===== config.mk =====
export PLATFORM = ihp-sg13g2
export DESIGN_NAME = fdau_frame_reader_flat
export DESIGN_NICKNAME = d
export VERILOG_FILES = /design/src/rtl/fdau_pkg.sv /design/src/rtl/fdau_frame_reader_if.sv /design/src/rtl/fdau_uart_tx.sv /design/src/rtl/fdau_frame_reader.sv /design/src/flat_wrapper.sv
export SDC_FILE = /design/constraint.sdc
export NUM_CORES = 1
export LEC_CHECK = 0
export BUFFER_PORTS_ARGS = -buffer_cell sg13g2_buf_2
export CORE_ASPECT_RATIO = 0.5
export CORE_MARGIN = 20
export CORE_UTILIZATION = 53
export DETAILED_ROUTE_END_ITERATION = 8
export GPL_TIMING_DRIVEN = 0
export HOLD_SLACK_MARGIN = 0.08
export PLACE_DENSITY_LB_ADDON = 0.12
export SLEW_MARGIN = 20
export SYNTH_ARGS = -nofsm -noshare
export SYNTH_HDL_FRONTEND = slang
export SYNTH_SLANG_ARGS = --single-unit

===== constraint.sdc =====
create_clock -name clock -period 1.2 [get_ports clock]
set_clock_uncertainty 0.05 [all_clocks]
set_input_delay 0.24 -clock clock [delete_from_list [all_inputs] [get_ports clock]]
set_output_delay 0.24 -clock clock [all_outputs]
set_load 0.03 [all_outputs]

===== src/rtl/fdau_pkg.sv =====
// fdau_pkg: shared FSM encoding and frame/UART constants for the FDAU frame reader.
package fdau_pkg;
    typedef enum logic [3:0] {
        ST_IDLE, ST_SYNC_H, ST_SYNC_L, ST_FETCH, ST_WAIT_RAM,
        ST_SEND_H, ST_SEND_L, ST_NEXT, ST_DONE
    } state_t;
    localparam int          FRAME_LEN_DEF = 261;
    localparam logic [15:0] SYNC_WORD_DEF = 16'hA55A;
    localparam int          UART_BITS     = 10;
    localparam logic        START_LVL     = 1'b0;
    localparam logic        STOP_LVL      = 1'b1;
endpackage


===== src/rtl/fdau_frame_reader_if.sv =====
// fdau_frame_reader_if: frame RAM read port; the reader is master, the RAM is slave.
interface fdau_frame_reader_if #(parameter int ADDR_W = 9);
    logic [ADDR_W-1:0] rd_fdau;
    logic [15:0]       q_fdau;
    modport master (output rd_fdau, input q_fdau);
    modport slave  (input rd_fdau, output q_fdau);
endinterface


===== src/rtl/fdau_uart_tx.sv =====
// fdau_uart_tx: 8N1 byte serialiser, LSB first, CLK_DIV clocks per bit.
module fdau_uart_tx
    import fdau_pkg::*;
#(
    parameter int CLK_DIV = 434
) (
    input  logic       clock,
    input  logic       reset,
    input  logic       byte_valid,
    input  logic [7:0] byte_data,
    output logic       byte_ready,
    output logic       tx
);
    localparam int DIV_W = $clog2(CLK_DIV);
    logic                 active, bit_end, last;
    logic [UART_BITS-1:0] shreg;
    logic [3:0]           bit_cnt;
    logic [DIV_W-1:0]     div;
    // ready in the final stop-bit cycle lets the next byte start with no gap
    always_comb begin
        bit_end    = div == DIV_W'(CLK_DIV - 1);
        last       = active && bit_end && bit_cnt == 4'(UART_BITS - 1);
        byte_ready = !active || last;
        tx         = active ? shreg[0] : STOP_LVL;
    end
    always_ff @(posedge clock or negedge reset) begin
        if (!reset) begin
            active  <= 1'b0;
            shreg   <= '1;
            bit_cnt <= '0;
            div     <= '0;
        end else if (byte_valid && byte_ready) begin
            active  <= 1'b1;
            shreg   <= {STOP_LVL, byte_data, START_LVL};
            bit_cnt <= '0;
            div     <= '0;
        end else if (active) begin
            div <= bit_end ? '0 : div + 1'b1;
            if (bit_end) begin
                active  <= !last;
                bit_cnt <= bit_cnt + 1'b1;
                shreg   <= {STOP_LVL, shreg[UART_BITS-1:1]};
            end
        end
    end
endmodule


===== src/rtl/fdau_frame_reader.sv =====
// fdau_frame_reader: reads the FDAU frame RAM and sends sync word + frame words
// over an 8N1 line, high byte first.
module fdau_frame_reader
    import fdau_pkg::*;
#(
    parameter int          FRAME_LEN = FRAME_LEN_DEF,
    parameter int          ADDR_W    = 9,
    parameter int          CLK_DIV   = 434,
    parameter int          RAM_LAT   = 1,
    parameter logic [15:0] SYNC_WORD = SYNC_WORD_DEF
) (
    input  logic clock,
    input  logic reset,
    input  logic start,
    fdau_frame_reader_if.master ram,
    output logic tx,
    output logic busy,
    output logic frame_done,
    output logic overrun
);
    localparam logic [ADDR_W:0] LAST_WORD = (ADDR_W+1)'(FRAME_LEN - 1);
    localparam logic [1:0]      LAT       = 2'(RAM_LAT);
    state_t          state;
    logic [ADDR_W:0] word_cnt;
    logic [15:0]     holding;
    logic [1:0]      lat_cnt;
    logic            byte_valid, byte_ready, accept;
    logic [7:0]      byte_data;
    always_comb begin
        byte_valid = state inside {ST_SYNC_H, ST_SYNC_L, ST_SEND_H, ST_SEND_L};
        byte_data  = state == ST_SYNC_H ? SYNC_WORD[15:8] :
                     state == ST_SYNC_L ? SYNC_WORD[7:0]  :
                     state == ST_SEND_H ? holding[15:8]   : holding[7:0];
        accept     = byte_valid && byte_ready;
    end
    // q_fdau is sampled one cycle after the RAM_LAT window for registered RAM output
    always_ff @(posedge clock or negedge reset) begin
        if (!reset) begin
            state       <= ST_IDLE;
            word_cnt    <= '0;
            holding     <= '0;
            lat_cnt     <= '0;
            ram.rd_fdau <= '0;
            busy        <= 1'b0;
            frame_done  <= 1'b0;
            overrun     <= 1'b0;
        end else begin
            frame_done <= 1'b0;
            overrun    <= start && state != ST_IDLE;
            case (state)
                ST_IDLE: if (start) begin
                    state       <= ST_SYNC_H;
                    busy        <= 1'b1;
                    ram.rd_fdau <= '0;
                    word_cnt    <= '0;
                end
                ST_SYNC_H: if (accept) state <= ST_SYNC_L;
                ST_SYNC_L: if (accept) state <= ST_FETCH;
                ST_FETCH: begin
                    ram.rd_fdau <= word_cnt[ADDR_W-1:0];
                    lat_cnt     <= '0;
                    state       <= ST_WAIT_RAM;
                end
                ST_WAIT_RAM: if (lat_cnt == LAT) begin
                    holding <= ram.q_fdau;
                    state   <= ST_SEND_H;
                end else lat_cnt <= lat_cnt + 1'b1;
                ST_SEND_H: if (accept) state <= ST_SEND_L;
                ST_SEND_L: if (accept) state <= ST_NEXT;
                ST_NEXT: if (word_cnt == LAST_WORD) state <= ST_DONE;
                else begin
                    word_cnt <= word_cnt + 1'b1;
                    state    <= ST_FETCH;
                end
                // hold until the serialiser reaches the last stop-bit cycle
                ST_DONE: if (byte_ready) begin
                    frame_done <= 1'b1;
                    busy       <= 1'b0;
                    state      <= ST_IDLE;
                end
                default: state <= ST_IDLE;
            endcase
        end
    end
    fdau_uart_tx #(.CLK_DIV(CLK_DIV)) u_tx (
        .clock      (clock),
        .reset      (reset),
        .byte_valid (byte_valid),
        .byte_data  (byte_data),
        .byte_ready (byte_ready),
        .tx         (tx)
    );
endmodule


===== src/flat_wrapper.sv =====
// flat-port wrapper written by rule: the top's interface ports become plain ports
module fdau_frame_reader_flat import fdau_pkg::*;
#(
    parameter int          FRAME_LEN = FRAME_LEN_DEF,
    parameter int          ADDR_W    = 9,
    parameter int          CLK_DIV   = 434,
    parameter int          RAM_LAT   = 1,
    parameter logic [15:0] SYNC_WORD = SYNC_WORD_DEF
)
  (clock, reset, start, tx, busy, frame_done, overrun, ram_rd_fdau, ram_q_fdau);
  fdau_frame_reader_if #(.ADDR_W(ADDR_W)) ram_i ();
  input  logic clock;
  input  logic reset;
  input  logic start;
  output logic tx;
  output logic busy;
  output logic frame_done;
  output logic overrun;
  output wire logic [$bits(ram_i.rd_fdau)-1:0] ram_rd_fdau;
  input wire logic [$bits(ram_i.q_fdau)-1:0] ram_q_fdau;
  assign ram_rd_fdau = ram_i.rd_fdau;
  assign ram_i.q_fdau = ram_q_fdau;
  fdau_frame_reader #(.FRAME_LEN(FRAME_LEN), .ADDR_W(ADDR_W), .CLK_DIV(CLK_DIV), .RAM_LAT(RAM_LAT), .SYNC_WORD(SYNC_WORD)) u_core (.clock(clock), .reset(reset), .start(start), .ram(ram_i), .tx(tx), .busy(busy), .frame_done(frame_done), .overrun(overrun));
endmodule

==> results of run 1 <==
cell type report:
| cell class | count | area (µm²) |
|---|---|---|
| sequential | 67 | 3300 |
| buffer | 11 | 145 |
| fill | 396 | 2280 |
| clock buffer | 17 | 749 |
| clock inverter | 13 | 70.8 |
| multi-input combinational | 238 | 2490 |
| inverter | 16 | 87.1 |
| timing repair buffer | 100 | 965 |
power by group through the flow:
| stage | Clock, mW | Combinational, mW | Sequential (mW) |
|---|---|---|---|
| 2_1_floorplan | 0 | 0.587 | 4.13 |
| 3_3_place_gp | 0 | 0.989 | 4.07 |
| 3_5_place_dp | 0 | 1.03 | 4.08 |
| 4_1_cts | 2.87 | 1.20 | 4.08 |
| 5_1_grt | 2.97 | 1.44 | 4.14 |
| 6_report | 2.84 | 1.30 | 4.09 |
synth_stat cells, drive strengths merged, types with 7 or more instances:
| master | count |
|---|---|
| nor3 | 10 |
| dfrbpq | 67 |
| buf | 12 |
| o21ai | 37 |
| and2 | 14 |
| nand4 | 9 |
| inv | 16 |
| nand2 | 38 |
| xor2 | 7 |
| a21oi | 14 |
| mux2 | 16 |
| a22oi | 8 |
| nand3 | 13 |
| xnor2 | 7 |
| nor2 | 28 |
| nor2b | 9 |
cell families after synthesis:
family / share of synthesized area, %
simple gates: 20.5
compound gates: 11.8
flops: 55.9
buf+inv: 3.46
mux: 4.94
xor+xnor: 3.46
worst max-delay path, stage by stage (launching register included):
cell	delay (ps)
dfrbpq_2	180
nor4_2	180
and3_1	170
buf_8	80
o21ai_1	90
buf_4	110
buf_8	80
a221oi_1	130
registers in the layout (all words and copies together) (netlist names):
register / cells
u_core.holding: 16
u_core.word_cnt: 10
u_core.ram.rd_fdau: 9
u_core.u_tx.div: 9
u_core.u_tx.shreg: 9
u_core.state: 4
u_core.u_tx.bit_cnt: 4
u_core.lat_cnt: 2
u_core.busy: 1
u_core.frame_done: 1
u_core.overrun: 1
u_core.u_tx.active: 1
per-layer routing:
layer	vias to the layer above	track usage, %	routed length [µm]
Metal2	1302	18.4	5850
Metal1	1461	-	-
Metal5	-	0	22
Metal3	105	12.0	5050
Metal4	2	0.0436	568
timing repair:
item	4_1_cts	5_1_grt
setup endpoints to repair	55	51
hold endpoints to repair	5	1
pin swaps	13	17
gates resized for setup	41	21
setup buffers	20	23
hold buffers	5	1
through the flow:
step | area (µm²) | hold WS [ps]
6_report | 7810 | 90.7
5_1_grt | 7810 | 81.1
4_1_cts | 7520 | 80.2
3_5_place_dp | 6310 | 228
3_3_place_gp | 6150 | 226
2_1_floorplan | 5870 | 214
layout by cell type (no fill, tap or decap), types with 3 or more instances in the layout:
master         count
o21ai_1           37
nor2_1            22
nor4_2             3
nand3_1           13
buf_8              6
buf_4              8
and2_1            12
dfrbpq_2          11
inv_1             29
or2_1              3
nor2_2             6
nand4_1            9
dfrbpq_1          56
nor2b_1            7
a22oi_1            8
xor2_1             7
nand2_1           35
buf_16            17
buf_1             51
a21oi_1           12
nor3_2             3
a221oi_1           5
dlygate4sd3_1      6
a21o_1             4
nor3_1             7
xnor2_1            7
nand2_2            3
buf_2             40
mux2_1            16
and3_1             3
worst max-delay path by stage:
stage	start	end	cells past startpoint
floorplan	u_core.state[0]	u_core.word_cnt[9]	6
detailed placement	u_core.state[2]	u_core.holding[4]	8
global route	u_core.state[2]	u_core.word_cnt[7]	8
finish	u_core.u_tx.div[3]	u_core.u_tx.shreg[2]	7
global placement	u_core.u_tx.div[6]	u_core.u_tx.shreg[8]	6
CTS	u_core.u_tx.div[6]	u_core.u_tx.shreg[7]	7
==> results.cfg, run 1 <==
[timing]
fin_ws_ps = -13.5
hold_viol_final = 0
setup_viol = 8
setup_tns_ps = -72.8
period_needed_ps = 1210
fanout_violations = 1
rsz0062_at_grt = yes
fmax_mhz = 824
drv_slew = 0
fin_crit_sh_pct = 101
relSlewSlack_pct = 89.1
tightest_slew_ps = 273

[global_route]
grt_overflow = 0
track_usage_pct = 7.39
grt_max_degree = 17
grt_pass1_vias = 2841
grt_pass1_wl_mm = 17.8
antenna_found_initial = 0

[cts]
clk_pin_slew_ps = 30
clock_latency_ps = 300
cts_tree = built
numCtsBuffers = 17
cts_root_buf = buf_8
cts-htree-levels = 4
clk_path_buf_depth = 2
clkSinkCount = 67

[floorplan]
start_util_pct = 58.2
dieHeight_um = 114
dieWidth_um = 189
coreArea_mm2 = 0.0101
num_rows = 18
ios = 32
die-area_mm2 = 0.0216
well_tap_count = 0

[placement]
dp_cells = 385
place_ws_ps = -403
gp_congestion = 0.484
io_buffers = 31
dp_hpwl_mm = 7.72

[layout]
finalNonFillerCells = 462
layout-drive-gt1-share_pct = 22.9
areaGrowthSynthToFinish_pct = 33.0
fin_nets = 470
post-route-util_pct = 77.4
diodes = 0

[power_and_ir_drop]
swShare_pct = 21.8
p_total_mw = 8.23
p_int_mw = 6.44
p_comb_share_pct = 15.8
leakagePower_nw = 211
seqPwrFrac_pct = 49.7
p_clk_share_pct = 34.5
ir_drop_mv = 14.2
switching_power_mw = 1.79
powerDensity_mw_per_mm2 = 1050

[worst_hold_path]
hp-class = in2reg
hold_depth = 2
min_from = ram_q_fdau[9]
whs_endpoint = u_core.holding[9]

[drt]
via_per_inst = 6.21
final_antenna_net_count = 0
drc_errors = 0
routed_wl_mm = 11.5
first_pass_iters = 4
drtIter0Drc = 154
vias = 2870
wl_per_cell_um = 24.9

[synthesis]
yosysWarnings = 1
synth_area_mm2 = 0.00587
netlist_instances = 333
yosys-top-cells-area = dfrbpq_1 (56%), o21ai_1 (5.7%), mux2_1 (4.9%), nand2_1 (4.7%), nor2_1 (3.5%)
ys_seq_elements = 67
synth.top_cell.area_share_pct = 55.9
synth-seq-area-share_pct = 55.9
synth_ff_type = dfrbpq_1
synth.avg_cell_area_um2 = 17.6
ys_types = 29
yosysTopAreaCell = dfrbpq_1
syn-num-nets = 352

[job]
maxCapViolations = 0

[status]
status = finished, violations left
violations = max-fanout violations, negative setup slack

[critical_path]
worst_r2r_startpoint = u_core.u_tx.div[3]
cp.required_ps = 1310
cp-start-kind = register
path_max_fanout = 8
reg2reg_to = u_core.u_tx.shreg[2]
cp.arrival_ps = 1320
path_class = reg2reg
cp-end-kind = register
reg2regPathDepth = 7
reg2reg_slack_ps = -10
(Power assumes the default switching activity.)
==> inputs of run 2 (changes only) <==
--- a/config.mk
+++ b/config.mk
@@ -16,4 +16,5 @@
 export SLEW_MARGIN = 20
 export SYNTH_ARGS = -nofsm -noshare
 export SYNTH_HDL_FRONTEND = slang
+export SYNTH_HIERARCHICAL = 1
 export SYNTH_SLANG_ARGS = --single-unit
==> run 2 against run 1 <==
Effect of this change:
- the run still ends with max-fanout violations, negative setup slack unresolved
- worst hold slack improved by 5.0 ps
- global-route usage increased by 0.10 points
- critical path type unchanged
- die area increased by 6.3%
==> results.cfg, run 2 <==
[status]
status = finished, violations left
violations = max-fanout violations, negative setup slack

[drt]
drtIter0Drc = 236
drc_errors = 0
routed_wl_mm = 12.8
wl_per_cell_um = 25.4
final_antenna_net_count = 0
via_per_inst = 6.18
vias = 3126
first_pass_iters = 5

[synthesis]
netlist_instances = 367
synth.avg_cell_area_um2 = 17.4
ys_types = 35
synth_compound_gate_area_share_pct = 11.8
synth-seq-area-share_pct = 51.4
yosysWarnings = 5
synthMuxAreaShare_pct = 6.54
post-synth-top-count-cell = dfrbpq_1
synth_xor_area_share_pct = 2.05
ys_top_cells_by_count = dfrbpq_1 (67), nand2_1 (45), o21ai_1 (40), nor2_1 (34), mux2_1 (23)
synth_ff_type = dfrbpq_1
ys_seq_elements = 67
synth_comb_area_leader = simple AND/OR/NAND/NOR gates
syn-num-nets = 386
yosysTopAreaCell = dfrbpq_1
yosys.area_share.simple_pct = 22.6
synth_area_mm2 = 0.00638
yosys-top-cells-area = dfrbpq_1 (51%), mux2_1 (6.5%), o21ai_1 (5.7%), nand2_1 (5.1%), nor2_1 (3.9%)
synth.top_cell.area_share_pct = 51.4

[layout]
diodes = 0
most-common-layout-cells = dfrbpq_1 (56), buf_1 (50), buf_2 (43), nand2_1 (43), o21ai_1 (40)
final_common_cell = dfrbpq_1
regMostFlops = u_core/holding
largestRegisters = u_core/holding x16, u_core/word_cnt x10
areaGrowthSynthToFinish_pct = 35.5
largest_register_ffs = 16
layout-drive-gt1-share_pct = 27.3
fin_nets = 514
post-route-util_pct = 77.7

[timing]
fin_ws_ps = -298
setup_viol = 23
fanout_violations = 1
tightest_slew_ps = 294
fmax_mhz = 668
hold_ws_ps = 95.7
relSlewSlack_pct = 88.3
period_needed_ps = 1500
hold_viol_final = 0
drv_slew = 0
rsz0062_at_grt = yes
fin_crit_sh_pct = 125

[floorplan]
ios = 32
coreArea_mm2 = 0.0111
well_tap_count = 0
start_util_pct = 57.3
dieHeight_um = 118
die-area_mm2 = 0.0230
dieWidth_um = 195
num_rows = 19

[critical_path]
crit_family = buffers and inverters
cp-start-kind = register
slowest_stage = dfrbpq_2
cp.required_ps = 1320
path_max_fanout = 8
reg2reg_slack_ps = -300
cp_num_buf_inv = 5
worst_r2r_startpoint = u_core/state[0]
reg2reg_to = u_core/u_tx/shreg[6]
path_depth = 12
cp.arrival_ps = 1620
crit_start = u_core/state[0]
path_class = reg2reg
cp-end-kind = register
crit_end = u_core/u_tx/shreg[6]
path_cells = buf_8 -> buf_16 -> nand2b_1 -> a21oi_2 -> nor2b_2 -> nand4_1 -> o21ai_1 -> buf_2 -> buf_8 -> buf_16 -> a21o_1 -> o21ai_1
reg2regPathDepth = 12
cpPeakStageDelay_ps = 190

[power_and_ir_drop]
powerDensity_mw_per_mm2 = 1010
ir_drop_mv = 11.2
leakagePower_nw = 238

[placement]
dp_hpwl_mm = 8.48
gp_congestion = 0.517
io_buffers = 31

[job]
maxCapViolations = 0

[cts]
clk_path_buf_depth = 2
cts_root_buf = buf_8
cts-htree-levels = 4
numCtsBuffers = 17
clk_pin_slew_ps = 30
clkSinkCount = 67
cts_tree = built
clock_latency_ps = 290

[global_route]
grt_overflow = 0
grt_busiest_layer = Metal2
grt_use_metal2_pct = 20.1
use_metal3_pct = 11.0
antenna_found_initial = 0
grt_max_degree = 17
track_usage_pct = 7.49
grt_pass1_wl_mm = 19.9
grt_pass1_vias = 3074
metal4_usage_pct = 0

[worst_hold_path]
hp-class = in2reg
==> run 2: area by class of cell <==
class                           count  area [µm²]
Sequential cell                    67        3300
Buffer                             17         352
Multi-Input combinational cell    272        2860
Clock buffer                       17         749
Timing Repair Buffer              111        1260
Clock inverter                     13        70.8
Inverter                            9        56.2
Fill cell                         442        2480
==> run 2: through the flow <==
step	total power, mW	instances	cell area [µm²]	worst slack (ps)	TNS, ps
final	8.76	506	8650	-298	-4340
after global routing	9.09	506	8650	-370	-6120
after CTS	8.63	481	8280	-279	-4090
after detailed placement	5.58	427	6970	-625	-15010
after global placement	5.47	398	6760	-260	-12580
after floorplan	5.16	367	6480	-115	-843
==> run 2: per-layer routing <==
| metal | wire, µm | up-vias |
|---|---|---|
| Metal1 | - | 1589 |
| Metal2 | 7160 | 1405 |
| Metal3 | 5020 | 130 |
| Metal4 | 654 | 2 |
| Metal5 | 2 | - |
==> run 2: logic make-up (layout without fill, tap and decap cells) <==
family	Yosys count	in the layout
flops	67	67
mux	23	23
buf+inv	28	167
xor+xnor	9	9
compound gates	77	77
simple gates	163	163
==> run 2: how the worst min path moves through the flow <==
stage	from	end	slack (ps)	cells past startpoint
after floorplan	u_core/u_tx/shreg[5]	u_core/u_tx/shreg[5]	210	2
after global placement	u_core/u_tx/shreg[7]	u_core/u_tx/shreg[7]	220	2
after detailed placement	u_core/u_tx/shreg[4]	u_core/u_tx/shreg[4]	230	2
after CTS	ram_q_fdau[1]	u_core/holding[1]	80	2
after global routing	ram_q_fdau[15]	u_core/holding[15]	80	2
final	ram_q_fdau[4]	u_core/holding[4]	100	2
==> run 2: repair_timing <==
item / CTS / global route
setup buffers: 23 / 24
hold buffers: 1 / 6
resized for setup: 51 / 35
setup endpoints to repair: 51 / 54
hold endpoints to repair: 1 / 6
pin swaps: 15 / 18
==> run 2: report_power, final <==
part           total [mW]  internal, mW  switching, mW
Clock                2.83          2.02          0.810
Sequential           4.12          3.82          0.294
Combinational        1.81         0.974          0.837
Total                8.76          6.82           1.94
==> inputs of run 3 (changes only) <==
--- a/config.mk
+++ b/config.mk
@@ -12,7 +12,7 @@
 export DETAILED_ROUTE_END_ITERATION = 8
 export GPL_TIMING_DRIVEN = 0
 export HOLD_SLACK_MARGIN = 0.08
-export PLACE_DENSITY_LB_ADDON = 0.12
+export PLACE_DENSITY = 0.75
 export SLEW_MARGIN = 20
 export SYNTH_ARGS = -nofsm -noshare
 export SYNTH_HDL_FRONTEND = slang
==> constraint.sdc (replaced) <==
create_clock -name clock -period 1.2 [get_ports clock]
set_clock_uncertainty 0.05 [all_clocks]
set_input_delay 0.12 -clock clock [delete_from_list [all_inputs] [get_ports clock]]
set_output_delay 0.12 -clock clock [all_outputs]
set_load 0.03 [all_outputs]
==> run 3 against run 2 <==
Effect of this change:
- the flow still finishes with violations (max-fanout violations, negative setup slack)
- maximum frequency down 1.4%
- clock-buffer cell count up 2
- setup slack worse by 21 ps
- sequential cell count unchanged
- cell count up 3.8%
- clock power up 3%
- via count up 12%
- first-iteration DRC count up 23%
- largest cell class unchanged
- highest routed layer unchanged
==> results.cfg, run 3 (same netlist as run 2, synthesis figures left out) <==
[cts]
cts_root_buf = buf_8
numCtsBuffers = 17
clk_pin_slew_ps = 30
cts_tree = built
clk_path_buf_depth = 2
clkSinkCount = 67
clock_latency_ps = 290
cts-htree-levels = 4

[critical_path]
reg2reg_slack_ps = -320
cp-start-kind = register
cp.arrival_ps = 1610
cp_num_buf_inv = 4
cp-end-kind = register
crit_family = buffers and inverters
path_cells = and2_1 -> nand4_1 -> mux2_1 -> buf_4 -> buf_8 -> buf_8 -> buf_4 -> a21o_1 -> o21ai_1
cp.required_ps = 1290
path_class = reg2reg
cpPeakStageDelay_ps = 220
slowest_stage = dfrbpq_1
path_max_fanout = 8

[floorplan]
coreArea_mm2 = 0.0111
dieHeight_um = 118
ios = 32
dieWidth_um = 195
well_tap_count = 0
die-area_mm2 = 0.0230
num_rows = 19
start_util_pct = 57.3

[drt]
drc_errors = 0
wl_metal2_mm = 7.84
route.metal4.wl_mm = 1.10
vias = 3488
wl_per_cell_um = 28.6
final_antenna_net_count = 0
via_per_inst = 6.64
wl_metal3_mm = 6.04
routed_wl_mm = 15.0
drtIter0Drc = 291
first_pass_iters = 4

[timing]
hold_viol_final = 0
relSlewSlack_pct = 88.9
fanout_violations = 1
drv_slew = 0
rsz0062_at_grt = yes
tightest_slew_ps = 279
setup_viol = 32
hold_ws_ps = 128
period_needed_ps = 1520
fin_crit_sh_pct = 127
fin_ws_ps = -319
fmax_mhz = 658

[layout]
regMostFlops = u_core/holding
final_area_mm2 = 0.00885
largestRegisters = u_core/holding x16, u_core/word_cnt x10
multi_input_area_mm2 = 0.00286
largest_register_ffs = 16
areaGrowthSynthToFinish_pct = 38.6
layout-drive-gt1-share_pct = 26.5
fill_cells = 395
seqCellArea_mm2 = 0.00330
most-common-layout-cells = buf_1 (56), dfrbpq_1 (56), nand2_1 (45)
diodes = 0
fin_nets = 531
post-route-util_pct = 79.5

[status]
violations = max-fanout violations, negative setup slack
status = finished, violations left

[global_route]
grt_max_degree = 17
grt_pass1_vias = 3241
grt_pass1_wl_mm = 21.7
track_usage_pct = 8.14
grt_overflow = 0
antenna_found_initial = 0

[placement]
place_area_mm2 = 0.00698
dp_hpwl_mm = 8.60
gp_congestion = 0.535
io_buffers = 31

[power_and_ir_drop]
powerDensity_mw_per_mm2 = 1010
p_total_mw = 8.91
ir_drop_mv = 18.8
leakagePower_nw = 239

[worst_hold_path]
hp-class = in2async

[job]
maxCapViolations = 0
==> run 3: worst paths after layout <==
check | from | endpoint | cells past startpoint
max | u_core/u_tx/div[7] | u_core/u_tx/shreg[5] | 9
min reg2reg | u_core/ram.rd_fdau[8] | u_core/ram.rd_fdau[8] | 2
max reg2reg | u_core/u_tx/div[7] | u_core/u_tx/shreg[5] | 9
min | reset | u_core/u_tx/shreg[6] | 2
min in group clock | u_core/ram.rd_fdau[8] | u_core/ram.rd_fdau[8] | 2
max in group asynchronous | reset | u_core/holding[15] | 4
==> run 3: metal layers <==
layer   GRT usage, %  up-vias  share of wire, %
Metal3          11.7      202                40
Metal1             -     1628                 -
Metal4         0.177        2               7.4
Metal2          22.0     1656                52
Metal5             0        -              0.13
==> run 3: stage by stage <==
stage / setup TNS [ps] / cells / worst slack [ps]
detailed placement: -13590 / 428 / -644
finish: -4740 / 525 / -319
CTS: -4140 / 508 / -308
global route: -7770 / 525 / -438
global placement: -3780 / 398 / -260
floorplan: -843 / 367 / -115
==> run 3: layout make-up <==
| cell class | instances | area share (%) |
|---|---|---|
| clock inverters | 13 | 0.800 |
| multi-input cells | 272 | 32.3 |
| inverters | 9 | 0.554 |
| flip-flops and latches | 67 | 37.3 |
| plain buffers | 19 | 4.06 |
| repair buffers | 126 | 16.3 |
| clock buffers | 19 | 8.63 |
==> run 3: timing repair <==
action | CTS | global route
pin swaps | 23 | 19
setup endpoints to repair | 49 | 56
setup buffers | 32 | 23
hold buffers | 17 | 0
gates resized for setup | 62 | 25
hold endpoints to repair | 18 | 0
==> run 3: where the power goes <==
| group | internal [mW] | total [mW] | switching [mW] |
|---|---|---|---|
| Combinational | 0.945 | 1.86 | 0.919 |
| Clock | 2.04 | 2.91 | 0.864 |
| Sequential | 3.83 | 4.14 | 0.317 |
| Total | 6.81 | 8.91 | 2.10 |
==> run 3: worst register-to-register path: cells and delay by family (launching register included) <==
family | cells | stage delay (ps)
AO/OA/AOI/OAI | 2 | 260
multiplexers | 1 | 180
buffers and inverters | 4 | 360
flip-flops | 1 | 220
AND/OR/NAND/NOR | 2 | 320
